**config.mk**
```make
export PLATFORM = asap7
export DESIGN_NAME = planificador_zonas
export DESIGN_NICKNAME = d
export VERILOG_FILES = /design/src/rtl/monitoreo_pkg.sv /design/src/rtl/arbitro_rr.sv /design/src/rtl/planificador_zonas.sv
export SDC_FILE = /design/constraint.sdc
export NUM_CORES = 1
export LEC_CHECK = 0
export BUFFER_PORTS_ARGS = -buffer_cell BUFx2_ASAP7_75t_R
export CORE_MARGIN = 1.2
export CORE_UTILIZATION = 62
export CORNER = BC
export CTS_BUF_LIST = BUFx8_ASAP7_75t_R
export DETAILED_ROUTE_END_ITERATION = 6
export PLACE_DENSITY_LB_ADDON = 0.3
export SYNTH_ARGS = -nofsm -noshare
export SYNTH_HDL_FRONTEND = slang
export SYNTH_SLANG_ARGS = --single-unit
```
**constraint.sdc**
```tcl
# times in ps, capacitances in fF
create_clock -name clk -period 640 [get_ports clk]
set_input_delay 64 -clock clk [delete_from_list [all_inputs] [get_ports clk]]
set_output_delay 64 -clock clk [all_outputs]
set_load 5 [all_outputs]
```
**src/rtl/monitoreo_pkg.sv**
```systemverilog
// Shared types and defaults for the zone-scanning temperature monitor.
// Holds temperature width, scheduler states and default sizing.
package monitoreo_pkg;

    localparam int W_TEMP      = 11;
    localparam int N_ZONAS_DEF = 4;
    localparam int DWELL_DEF   = 8;

    typedef logic signed [W_TEMP-1:0] temp_t;

    typedef enum logic [1:0] {
        REPOSO,
        CONMUTA,
        ESPERA,
        CAPTURA
    } sched_estado_t;

endpackage

```
**src/rtl/arbitro_rr.sv**
```systemverilog
// Round-robin arbiter: grants the lowest requesting index strictly
// after the pointer, wrapping from N-1 back to 0.
module arbitro_rr #(
    parameter  int N  = 4,
    localparam int IW = $clog2(N)
) (
    input  logic [N-1:0]  req_i,
    input  logic [IW-1:0] ptr_i,
    output logic [IW-1:0] grant_o,
    output logic          valid_o
);

    // Scan offsets from farthest to nearest so the nearest request wins.
    always_comb begin
        grant_o = '0;
        valid_o = 1'b0;
        for (int k = N; k >= 1; k--) begin
            int idx;
            idx = (int'(ptr_i) + k) % N;
            if (req_i[IW'(idx)]) begin
                grant_o = IW'(idx);
                valid_o = 1'b1;
            end
        end
    end

endmodule

```
**src/rtl/planificador_zonas.sv**
```systemverilog
// Round-robin scheduler time-sharing one temperature monitor across zones.
// Selects a zone, clears the monitor, dwells, then captures its verdict.
module planificador_zonas #(
    parameter  int N_ZONAS = monitoreo_pkg::N_ZONAS_DEF,
    parameter  int DWELL   = monitoreo_pkg::DWELL_DEF,
    parameter  int W_TEMP  = monitoreo_pkg::W_TEMP,
    localparam int ZW      = $clog2(N_ZONAS),
    localparam int CW      = $clog2(DWELL)
) (
    input  logic                        clk,
    input  logic                        arst_n,
    input  logic                        habilitar,
    input  logic [N_ZONAS-1:0]          zona_req,
    input  logic [N_ZONAS*W_TEMP-1:0]   temp_zonas,
    input  logic [N_ZONAS-1:0]          clr_alertas,
    input  logic                        alerta_in,
    input  logic                        calefactor_in,
    input  logic                        ventilador_in,
    output logic signed [W_TEMP-1:0]    temp_sel,
    output logic                        monitor_rst_n,
    output logic [ZW-1:0]               zona_activa,
    output logic [N_ZONAS-1:0]          zona_ack,
    output logic [N_ZONAS-1:0]          alerta_zona,
    output logic [N_ZONAS-1:0]          calefactor_zona,
    output logic [N_ZONAS-1:0]          ventilador_zona,
    output logic                        ocupado
);

    import monitoreo_pkg::*;

    sched_estado_t              estado_q, estado_d;
    logic [ZW-1:0]              ptr_q, ptr_d;
    logic [ZW-1:0]              zona_q, zona_d;
    logic [CW-1:0]              cnt_q, cnt_d;
    logic signed [W_TEMP-1:0]   temp_q, temp_d;
    logic                       mrst_q, mrst_d;
    logic [N_ZONAS-1:0]         ack_q, ack_d;
    logic [N_ZONAS-1:0]         alerta_q, alerta_d;
    logic [N_ZONAS-1:0]         cal_q, cal_d;
    logic [N_ZONAS-1:0]         ven_q, ven_d;

    logic [N_ZONAS-1:0]         req_hab;
    logic [ZW-1:0]              gnt;
    logic                       gnt_v;
    logic signed [W_TEMP-1:0]   t_gnt;
    logic signed [W_TEMP-1:0]   t_act;

    assign req_hab = zona_req & {N_ZONAS{habilitar}};
    assign t_gnt   = temp_zonas[int'(gnt) * W_TEMP +: W_TEMP];
    assign t_act   = temp_zonas[int'(zona_q) * W_TEMP +: W_TEMP];

    arbitro_rr #(
        .N (N_ZONAS)
    ) u_arbitro (
        .req_i   (req_hab),
        .ptr_i   (ptr_q),
        .grant_o (gnt),
        .valid_o (gnt_v)
    );

    // Next-state and registered-output computation for the scan FSM.
    always_comb begin
        estado_d = estado_q;
        ptr_d    = ptr_q;
        zona_d   = zona_q;
        cnt_d    = cnt_q;
        temp_d   = temp_q;
        mrst_d   = mrst_q;
        ack_d    = '0;
        alerta_d = alerta_q & ~clr_alertas;
        cal_d    = cal_q;
        ven_d    = ven_q;
        unique case (estado_q)
            REPOSO: begin
                if (gnt_v) begin
                    estado_d = CONMUTA;
                    zona_d   = gnt;
                    ptr_d    = gnt;
                    temp_d   = t_gnt;
                    mrst_d   = 1'b0;
                end
            end
            CONMUTA: begin
                estado_d = ESPERA;
                mrst_d   = 1'b1;
                cnt_d    = CW'(DWELL - 1);
                temp_d   = t_act;
            end
            ESPERA: begin
                temp_d = t_act;
                if (cnt_q == '0) begin
                    estado_d      = CAPTURA;
                    ack_d[zona_q] = 1'b1;
                end else begin
                    cnt_d = cnt_q - 1'b1;
                end
            end
            CAPTURA: begin
                alerta_d[zona_q] = alerta_d[zona_q] | alerta_in;
                cal_d[zona_q]    = calefactor_in;
                ven_d[zona_q]    = ventilador_in;
                if (gnt_v) begin
                    estado_d = CONMUTA;
                    zona_d   = gnt;
                    ptr_d    = gnt;
                    temp_d   = t_gnt;
                    mrst_d   = 1'b0;
                end else begin
                    estado_d = REPOSO;
                end
            end
            default: estado_d = REPOSO;
        endcase
    end

    // State and output registers; reset holds the monitor cleared.
    always_ff @(posedge clk) begin
        if (!arst_n) begin
            estado_q <= REPOSO;
            ptr_q    <= ZW'(N_ZONAS - 1);
            zona_q   <= '0;
            cnt_q    <= '0;
            temp_q   <= '0;
            mrst_q   <= 1'b0;
            ack_q    <= '0;
            alerta_q <= '0;
            cal_q    <= '0;
            ven_q    <= '0;
        end else begin
            estado_q <= estado_d;
            ptr_q    <= ptr_d;
            zona_q   <= zona_d;
            cnt_q    <= cnt_d;
            temp_q   <= temp_d;
            mrst_q   <= mrst_d;
            ack_q    <= ack_d;
            alerta_q <= alerta_d;
            cal_q    <= cal_d;
            ven_q    <= ven_d;
        end
    end

    assign temp_sel        = temp_q;
    assign monitor_rst_n   = mrst_q;
    assign zona_activa     = zona_q;
    assign zona_ack        = ack_q;
    assign alerta_zona     = alerta_q;
    assign calefactor_zona = cal_q;
    assign ventilador_zona = ven_q;
    assign ocupado         = (estado_q != REPOSO);

endmodule

```
-- Word-level counts from Yosys, hierarchy flattened
Cells that the tools add are included.
Widths: inputs -> output; s select.
- $add $sub $neg: 5
- $mul: 2
- order comparisons: 6
- equality and inequality tests: 7
- shift operators: 2
- multiplexer cells: 38
- bitwise gates (word level): 4
- reduce and logical (&&, ||, !) cells: 13
- operators by type and width (operator ; number):
    $shiftx 44x7->11 ; 2
    $pmux 11 s2 ; 1
    $lt 2x4->1 const B ; 4
    $mux 1 ; 16
    $bwmux 4 ; 3
    $mul 2x4->6 const B ; 2
    $mux 2 ; 6
    $mux 11 ; 1
    $bmux 1 s2 ; 5
    $and 4x4->4 ; 2
    $pmux 2 s4 ; 1
    $reduce_and 2->1 ; 4
    $ne 2x2->1 const B ; 3
    $pmux 3 s2 ; 1
    $reduce_bool 2->1 ; 3
    $add 2x1->2 const B ; 2
    $add 2x2->2 const B ; 2
    $eq 2x2->1 const B ; 2
    $mux 4 ; 1
    $not 4->4 ; 1
    $reduce_or 2->1 ; 2
    $logic_not 3->1 ; 1
    $lt 2x3->1 const B ; 1
    $mux 3 ; 1
    10 further kinds ; 10
- bits in registers: 37
- output and inout bits: 31
- word-level logic and storage cells: 87

-- Longest topological paths before layout
Gate-level depths: netlist of the first run.
- depth after elaboration: 12
- depth in mapped cells: 10
- gate-level depth less buffers: 7

-- Hierarchy
Synthesis of the first run repeated with hierarchy kept, for this count alone.
- cells, all modules: 332
- area, all modules: 36.844 µm²
- modules (own cells, without submodules) (module ; times used ; cells each ; area an instance (µm²) ; seq. area each (µm²)):
    planificador_zonas ; 1 ; 316 ; 35.531 ; 10.789
    arbitro_rr ; 1 ; 16 ; 1.312 ; 0.000

-- Worst setup path after synthesis of the first run
No wires, ideal clock.
- path kind: input port to flip-flop
- start point: in zona_req[3]
- end point: reg temp_q[9], in the netlist temp_sel[9]
- arrival time: 248.8 ps
- data required time: 625.9 ps
- path slack: 377.1 ps
- stages: 10
- path buffers: 3
- cell sequence: INVx1 OR5x1 BUFx6f AND2x4 BUFx12f AND2x4 BUFx6f OA211x2 OR4x1 NAND3x1
- word-level cells in the longest chain between the ends: 12
- elaborated cells between the ends (all ways): 26
- RTL lines (element ; RTL line ; source):
    start: declaration ; planificador_zonas.sv:13 ; input logic [N_ZONAS-1:0] zona_req,
    $and 4x4->4 (*) ; planificador_zonas.sv:48 ; assign req_hab = zona_req & {N_ZONAS{habilitar}};
    $bmux 1 s2 ; arbitro_rr.sv:20 ; if (req_i[IW'(idx)]) begin
    $mux 1 (implied by the code) (2 in a row) ; arbitro_rr.sv:20 ;
    $mux 2 (4 in a row) ; arbitro_rr.sv:20 ;
    $mul 2x4->6 ; planificador_zonas.sv:49 ; assign t_gnt = temp_zonas[int'(gnt) * W_TEMP +: W_TEMP];
    $shiftx 44x7->11 ; planificador_zonas.sv:49 ;
    $mux 11 ; planificador_zonas.sv:75, planificador_zonas.sv:102 ;
    $pmux 11 s2 ; planificador_zonas.sv:73 ; unique case (estado_q)
    end signal: assignment ; planificador_zonas.sv:134 ; temp_q <= temp_d;
    end: declaration ; planificador_zonas.sv:35 ; logic signed [W_TEMP-1:0] temp_q, temp_d;
Every way passes the cells marked *; elsewhere a longest branch is shown, timed or not. The select of a mux whose other input is x is not followed.
A chain may end at the register's enable or synchronous reset.

-- Worst setup path in the final report of the first run
- start point: reg ptr_q[0]
- end point: reg temp_q[9], in the netlist temp_sel[9]
- word-level cells in the longest chain between the ends: 12
- elaborated cells between the ends (all ways): 29
- RTL lines (element ; RTL line ; source):
    start: declaration ; planificador_zonas.sv:32 ; logic [ZW-1:0] ptr_q, ptr_d;
    start signal: assignment ; planificador_zonas.sv:120 ; ptr_q <= ZW'(N_ZONAS - 1);
    start signal: assignment ; planificador_zonas.sv:131 ; ptr_q <= ptr_d;
    $add 2x1->2 ; arbitro_rr.sv:19 ; idx = (int'(ptr_i) + k) % N;
    $bmux 1 s2 ; arbitro_rr.sv:20 ;
    $mux 1 (implied by the code) (2 in a row) ; arbitro_rr.sv:20 ;
    $mux 2 (4 in a row) ; arbitro_rr.sv:20 ;
    $mul 2x4->6 ; planificador_zonas.sv:49 ;
    $shiftx 44x7->11 ; planificador_zonas.sv:49 ;
    $mux 11 ; planificador_zonas.sv:75, planificador_zonas.sv:102 ;
    $pmux 11 s2 ; planificador_zonas.sv:73 ;
Parallel ways exist; a longest one is shown, timed or not. The select of a mux whose other input is x is not followed.

==> results of run 1 <==
[how the worst min path moves through the flow]
stage,slack (ps),from,to
final,50,ventilador_in,ventilador_zona[0]
after global routing,49,ventilador_in,ventilador_zona[1]
after CTS,50,ventilador_in,ventilador_zona[1]
after detailed placement,51,temp_sel[9],temp_sel[9]
after global placement,50,temp_sel[8],temp_sel[8]
after floorplan,47,ptr_q[1],ptr_q[1]
[metrics by stage]
step / utilization, % / power [mW] / std cells
2_1_floorplan: - / 0.343 / 479
3_3_place_gp: 70.5 / 0.377 / 599
3_5_place_dp: 70.5 / 0.381 / 599
4_1_cts: 71.9 / 0.453 / 607
5_1_grt: 71.9 / 0.466 / 607
6_report: 71.9 / 0.454 / 607
[power by group]
part	internal (mW)	leakage [nW]	switching (mW)
Combinational	0.109	29.6	0.130
Sequential	0.119	5.98	0.0213
Clock	0.0384	0.957	0.0358
[worst register-to-register path, stage delays in order (launching register included)]
cell      delay [ps]
DFFHQNx1          36
BUFx3             35
INVx3             49
AND5x2            33
NOR3x1            72
NAND2x1           72
OA211x2           46
OR4x1             29
NAND3x1           14
[sequential cells by signal (all words and copies together) (netlist names)]
| signal | cells |
|---|---|
| zona_activa | 2 |
| alerta_zona | 4 |
| monitor_rst_n | 1 |
| zona_ack | 4 |
| ventilador_zona | 4 |
| ptr_q | 2 |
| estado_q | 2 |
| calefactor_zona | 4 |
| temp_sel | 11 |
| cnt_q | 3 |
[cell families after synthesis]
kind of cell / count (synthesis)
compound gates: 142
xor+xnor: 1
fa+ha+maj: 1
buf+inv: 115
flops: 37
simple gates: 183
[area by class of cell]
class	instances	area, um^2	area share, %
multi-input combinational	327	34.1	58.8
sequential	37	10.8	18.6
timing repair buffer	90	6.59	11.3
inverter	79	3.51	6.05
tap	66	1.92	3.31
clock buffer	5	0.875	1.51
clock inverter	3	0.262	0.452
[placed cells by master, fill, tap and decap left out, types with 12 or more instances in the layout]
cell type and count:
AND3x1 14, AO21x1 29, BUFx2 88, DFFHQNx1 37
INVx1 77, NAND2x1 39, NOR2x1 13, OA211x2 67
OA21x2 17, OR2x2 12, OR3x1 54, OR4x1 20
[routing by layer]
layer,track usage (%),part of all wire (%),up-vias
M3,23.6,50,384
M4,3.36,13,59
M5,3.29,4.3,0
M7,0,0,-
M1,-,-,1815
M2,23.7,33,2466
M6,0,0,0
==> flow_summary.toml, run 1 <==
[status]
run_status = "finished clean"

[sta]
finalHoldWorstSlack_ps = 50.0
setup_violations = 0
hold_viol = 0
rsz0062_at_grt = "false"
worst_slack_ps = 245
tns_ps = 0
max_freq_ghz = 2.53
final.min_clock_period_ps = 395
relSlewSlack_pct = 48.4
worstMarginPinSlew_ps = 165
drv_slew = 0
skew_ps = 2.04
finalCritPeriodShare_pct = 61.8

[place]
gp_congestion = 0.568
hpwl_um = 918
io_buffers = 88
placed_area_um2 = 57.0
place_ws_ps = 258

[worst_setup_path]
crit_chain = "BUFx3 -> INVx3 -> AND5x2 -> NOR3x1 -> NAND2x1 -> OA211x2 -> OR4x1 -> NAND3x1"
crit_path_top_delay_cell = "NOR3x1"
rrSetupSlack_ps = 245
endpoint = "temp_sel[9]"
cp.buffers_inverters = 2
cp_slowest_stage_delay_ps = 72
ff2ff_path_depth = 8
arrival_ps = 422
path_class = "reg -> reg"
endpoint_kind = "flip-flop"
reg2reg_to = "temp_sel[9]"
cp-startpoint = "ptr_q[0]"
required_ps = 667
reg2reg_from = "ptr_q[0]"
crit_fanout = 37
crit_family = "simple AND/OR/NAND/NOR gates"
cp.depth = 8
crit_path_start_kind = "flip-flop"

[yosys]
yosysUniqueCellTypes = 35
synth_area_um2 = 51.7
synth.largest_area_cell = "DFFHQNx1"
synthCells = 479
synth_commonest_cells = "INVx1, OA211x2, OR3x1"
syn_nets = 537
synth_xor_area_share_pct = 0.310
synth_simple_gate_area_share_pct = 33.9
synthMostInstantiatedCell = "INVx1"
synth.top_cell.area_share_pct = 20.9
yosys_warnings = 1
synthTopCellsByArea = "DFFHQNx1, OA211x2, OR3x1"
seq_area_frac_synth_pct = 20.9
synthFlopType = "DFFHQNx1"
ys_ff_latch = 37
synth_comb_area_leader = "simple AND/OR/NAND/NOR gates"
synth-compound-area-share_pct = 31.6
synthAdderAreaFrac_pct = 0.254
syn_area_per_cell_um2 = 0.108
async_flop_share_pct = 0

[worst_hold_path]
worstHoldPathCells = 2
hp-class = "in -> reg"

[floorplanning]
coreArea_um2 = 80.8
rows = 33
start_util_pct = 64.0
ioPinCount = 89
fp.dieH_um = 11.5
die_w_um = 11.5
die_area_um2 = 133

[routing]
firstDrtPassIters = 4
ant_nets = 0
drtIter0Drc = 126
wl_m3_um = 630
vias_per_cell = 7.78
wl_um = 1260
wl_m2_um = 416
m4_length_um = 158
via_count = 4724
drc = 0
avgRoutedWirePerCell_um = 2.07

[global_routing]
grt-ovfl-total = 0
first_global_vias = 4346
grt_start_max_net_pins = 40
track_usage_pct = 11.2
grt_pass1_wl_um = 1990

[clock_tree]
h-tree-depth = 2
cts_setup_buffers = 0
ctsHoldBuffers = 0
cts_buffer_depth = 2
cts_sinks = 37
worstSkewPairLatency_ps = 37
root_buffer = "BUFx8"
cts_tree = "done"
clkSlewWorstSetupHoldPaths_ps = 13
cts_buffers = 5
ctsResizeCount = 0

[layout]
n_antenna_cell = 0
layout-drive-gt1-share_pct = 39.9
fillers = 481
final_area_um2 = 58.1
final_nets = 598
area_delta_synth_final_pct = 12.3

[power_and_ir_drop]
power.leakage_nw = 36.5
vdd_ir_drop_max_v = 0.00270
power.density_mw_per_mm2 = 7820

[flow_run]
max_cap_viol_count = 0
(Power assumes the default switching activity.)
==> run 2: changes to the inputs <==
Settings changed: CORE_UTILIZATION 62 to 52.
Clock period 640 ps to 360 ps, I/O delays scaled along.
==> run 2 against run 1 <==
Total power increased by 80%. Worst setup slack worse by 190 ps. Cell count rose by 1.5%. Combinational power grew 80%. Maximum frequency rose by 30%. Die area increased by 15%. Count of clock-buffer cells in the layout is the same. Critical path depth fell by 1. Worst hold slack worse by 28 ps. Design area grew 1.3%. Global-route usage down 0.86 points. Largest power group unchanged.
==> flow_summary.toml, run 2 (synthesis gave the netlist of run 1 again) <==
[clock_tree]
worstSkewPairLatency_ps = 37
clkSlewWorstSetupHoldPaths_ps = 14
cts_tree = "done"
cts_buffer_depth = 2
root_buffer = "BUFx8"
cts_buffers = 5
h-tree-depth = 2
cts_setup_buffers = 0
ctsHoldBuffers = 0
cts_sinks = 37
ctsResizeCount = 0

[sta]
worst_slack_ps = 56.5
drv_slew = 0
finalCritPeriodShare_pct = 84.3
hold_viol = 0
final.min_clock_period_ps = 304
relSlewSlack_pct = 62.2
max_freq_ghz = 3.29
rsz0062_at_grt = "false"
tns_ps = 0
setup_violations = 0
skew_ps = 2.13
finalHoldWorstSlack_ps = 21.9
worstMarginPinSlew_ps = 121

[global_routing]
grt-ovfl-total = 0
grt_pass1_wl_um = 2070
grt_start_max_net_pins = 31
track_usage_pct = 10.3
first_global_vias = 4315

[place]
hpwl_um = 936
io_buffers = 88
gp_congestion = 0.565
place_ws_ps = 60.8

[layout]
area_delta_synth_final_pct = 13.8
final_common_cell = "BUFx2"
layout-drive-gt1-share_pct = 40.3
n_antenna_cell = 0
final_nets = 601
largest_reg_flops = 11
final_cell_mix = "BUFx2, INVx1, OA211x2, OR3x1, NAND2x1"

[worst_setup_path]
path_class = "reg -> reg"
endpoint_kind = "flip-flop"
crit_path_start_kind = "flip-flop"
crit_fanout = 19
arrival_ps = 330
reg2reg_from = "ptr_q[0]"
cp-startpoint = "ptr_q[0]"
required_ps = 387
ff2ff_path_depth = 7

[routing]
vias_per_cell = 7.59
drc = 0
via_count = 4674
ant_nets = 0
avgRoutedWirePerCell_um = 2.11
drtIter0Drc = 189
firstDrtPassIters = 3
wl_um = 1300

[power_and_ir_drop]
power.leakage_nw = 36.9
power_mw = 0.817
power.density_mw_per_mm2 = 13900
vdd_ir_drop_max_v = 0.00485

[floorplanning]
die_w_um = 12.4
start_util_pct = 53.8
rows = 36
die_area_um2 = 153
coreArea_um2 = 96.1
ioPinCount = 89
fp.dieH_um = 12.4

[worst_hold_path]
worstHoldPathCells = 2
hp-class = "in -> reg"
hold_path_startpoint = "calefactor_in"

[status]
run_status = "finished clean"

[flow_run]
max_cap_viol_count = 0
[run 2: cell types whose count changed in the layout (fill, tap and decap cells not counted)]
cell          change
BUFx6f            +1
BUFx3             +2
INVx2             -1
CKINVDCx5p33      +1
INVx6             -1
INVx5             +1
[run 2: layer usage]
metal  part of all wire, %  wire (um)  track usage [%]  up-vias
M6                       0          0                0        0
M5                     3.5         45             2.67        0
M4                      12        156             2.23       60
M3                      49        633             21.3      364
M2                      36        462             23.5     2429
M7                       0          0                0        -
M1                       -          -                -     1821
[run 2: worst paths after layout]
check	end	slack (ps)
worst max-delay path	temp_sel[6]	56
worst min register to register	ptr_q[1]	50
worst min-delay path	calefactor_zona[3]	22
worst max register to register	temp_sel[6]	56
[run 2: area by class of cell]
| cell class | instances | area [um^2] |
|---|---|---|
| Multi-Input combinational cell | 327 | 34.1 |
| Inverter | 79 | 3.51 |
| Clock inverter | 3 | 0.510 |
| Timing Repair Buffer | 93 | 6.91 |
| Sequential cell | 37 | 10.8 |
| Clock buffer | 5 | 0.875 |
| Tap cell | 72 | 2.10 |
| Fill cell | 543 | 37.2 |
[run 2: critical path, cell delays in order, from the launching register on]
cell,delay (ps)
DFFHQNx1,60
NOR3x1,15
AO211x2,21
NOR3x1,48
NAND2x1,59
OA211x2,41
OR4x1,29
NAND3x1,14
[run 2: through the flow]
stage	instance area (um^2)	cells	utilization, %
2_1_floorplan	51.7	479	-
3_3_place_gp	57.5	608	59.8
3_5_place_dp	57.5	608	59.8
4_1_cts	58.8	616	61.3
5_1_grt	58.8	616	61.3
6_report	58.8	616	61.3
[run 2: power breakdown]
| part | switching [mW] | internal, mW | leakage (nW) |
|---|---|---|---|
| combinational | 0.235 | 0.196 | 29.9 |
| clock | 0.0682 | 0.0696 | 1.00 |
| sequential | 0.0355 | 0.212 | 5.98 |
==> run 3: changes to the inputs <==
Settings changed: CORE_UTILIZATION 52 to 57.
Clock period 360 ps to 310 ps, I/O delays scaled along.
==> run 3 against run 2 <==
Die area shrank 7.1%. Count of clock-buffer cells in the layout did not move. First-iteration DRC count down 47%. Total power grew 15%. Via count rose by 1.7%. Wire length fell by 1.5%. Utilization grew 6.6 points. Worst setup slack worse by 11 ps. Sequential cell count unchanged.
==> flow_summary.toml, run 3 (synthesis gave the netlist of run 1 again) <==
[clock_tree]
ctsResizeCount = 0
cts_buffers = 5
root_buffer = "BUFx8"
cts_sinks = 37
worstSkewPairLatency_ps = 37
cts_buffer_depth = 2
ctsHoldBuffers = 0
h-tree-depth = 2
cts_setup_buffers = 0
clkSlewWorstSetupHoldPaths_ps = 13
cts_tree = "done"

[layout]
fillers = 511
final_nets = 607
multi_input_area_um2 = 34.1
largest_reg_flops = 11
area_delta_synth_final_pct = 13.9
ff_latch_area_um2 = 10.8
final_common_cell = "BUFx2"
n_antenna_cell = 0
layout-drive-gt1-share_pct = 40.7
final_cell_mix = "BUFx2, INVx1, OA211x2, OR3x1, NAND2x1"

[sta]
finalHoldWorstSlack_ps = 17.1
hold_viol = 0
max_freq_ghz = 3.78
finalCritPeriodShare_pct = 85.4
drv_slew = 0
worstMarginPinSlew_ps = 117
relSlewSlack_pct = 63.3
final.min_clock_period_ps = 265
setup_violations = 0
rsz0062_at_grt = "false"
skew_ps = 1.92
tns_ps = 0

[worst_setup_path]
required_ps = 336
ff2ff_path_depth = 7
cp.buffers_inverters = 0
crit_chain = "NOR3x1 -> AO211x2 -> OR3x1 -> OR3x1 -> OA211x2 -> OR4x1 -> NAND3x1"
arrival_ps = 291
path_class = "reg -> reg"
endpoint = "temp_sel[7]"
path_common_cell = "OR3x1"
cp.depth = 7
reg2reg_from = "ptr_q[0]"
crit_path_start_kind = "flip-flop"
crit_family = "simple AND/OR/NAND/NOR gates"
endpoint_kind = "flip-flop"
cp_slowest_stage_delay_ps = 60
cp-startpoint = "ptr_q[0]"
crit_fanout = 21
crit_path_top_delay_cell = "OR3x1"
reg2reg_to = "temp_sel[7]"
rrSetupSlack_ps = 45

[status]
run_status = "finished clean"

[global_routing]
track_usage_pct = 10.8
grt_start_max_net_pins = 47
grt-ovfl-total = 0
grt_pass1_wl_um = 2000
first_global_vias = 4438

[flow_run]
max_cap_viol_count = 0

[routing]
m4_length_um = 194
ant_nets = 0
wl_m2_um = 426
firstDrtPassIters = 4
drc = 0
drtIter0Drc = 100
avgRoutedWirePerCell_um = 2.07
via_count = 4753
wl_m3_um = 610
top_layer = "M5"
wl_um = 1280
vias_per_cell = 7.69

[floorplanning]
start_util_pct = 59.6
coreArea_um2 = 86.8
rows = 34
fp.dieH_um = 11.9
ioPinCount = 89
die_area_um2 = 142
die_w_um = 11.9

[place]
hpwl_um = 939
gp_congestion = 0.556
io_buffers = 88

[worst_hold_path]
hp-class = "in -> reg"

[power_and_ir_drop]
power.density_mw_per_mm2 = 16000
vdd_ir_drop_max_v = 0.00575
power.leakage_nw = 37.3
power_mw = 0.941
[run 3: cell types whose count changed in the layout (fill, tap and decap cells not counted)]
cell          change
CKINVDCx5p33      -1
INVx4             -1
BUFx3             +7
INVx1             +1
INVx3             +1
BUFx6f            -1
[run 3: stage by stage]
step                      util, %  instance area (um^2)  instances  setup slack, ps
after global routing         67.9                  58.9        618             39.4
after global placement       66.6                  57.8        610             48.7
after floorplan                 -                  51.7        479             64.6
final                        67.9                  58.9        618             45.3
after detailed placement     66.6                  57.8        610             47.4
after CTS                    67.9                  58.9        618             49.0
[run 3: per-layer routing]
| metal | track usage, % | vias up |
|---|---|---|
| M4 | 3.11 | 56 |
| M1 | - | 1833 |
| M6 | 0 | 0 |
| M2 | 24.2 | 2459 |
| M7 | 0 | - |
| M5 | 2.50 | 0 |
| M3 | 22.1 | 405 |
[run 3: worst reg2reg max path: stages, from the launching register on]
cell and delay [ps]:
DFFHQNx1 58, NOR3x1 16, AO211x2 21, OR3x1 60
OR3x1 35, OA211x2 26, OR4x1 28, NAND3x1 10
[run 3: report_power, final]
group | total (mW) | internal (mW) | switching (mW)
clock network | 0.149 | 0.0781 | 0.0712
registers | 0.279 | 0.247 | 0.0326
logic | 0.513 | 0.230 | 0.283
[run 3: area by class of cell]
type                    count  area share, %
clock buffers               5           1.49
clock inverters             3          0.371
inverters                  79           5.97
multi-input cells         327           58.0
flip-flops and latches     37           18.3
well taps                  68           3.37
repair buffers             99           12.5
[run 3: how the worst min path moves through the flow]
stage                     cells after the start                 end  slack, ps     startpoint
after detailed placement                      2         temp_sel[8]         50    temp_sel[8]
after CTS                                     2  ventilador_zona[3]         18  ventilador_in
final                                         2  ventilador_zona[2]         17  ventilador_in
after global placement                        2            ptr_q[1]         48       ptr_q[1]
after global routing                          2  ventilador_zona[1]         17  ventilador_in
after floorplan                               1  calefactor_zona[0]         42  calefactor_in
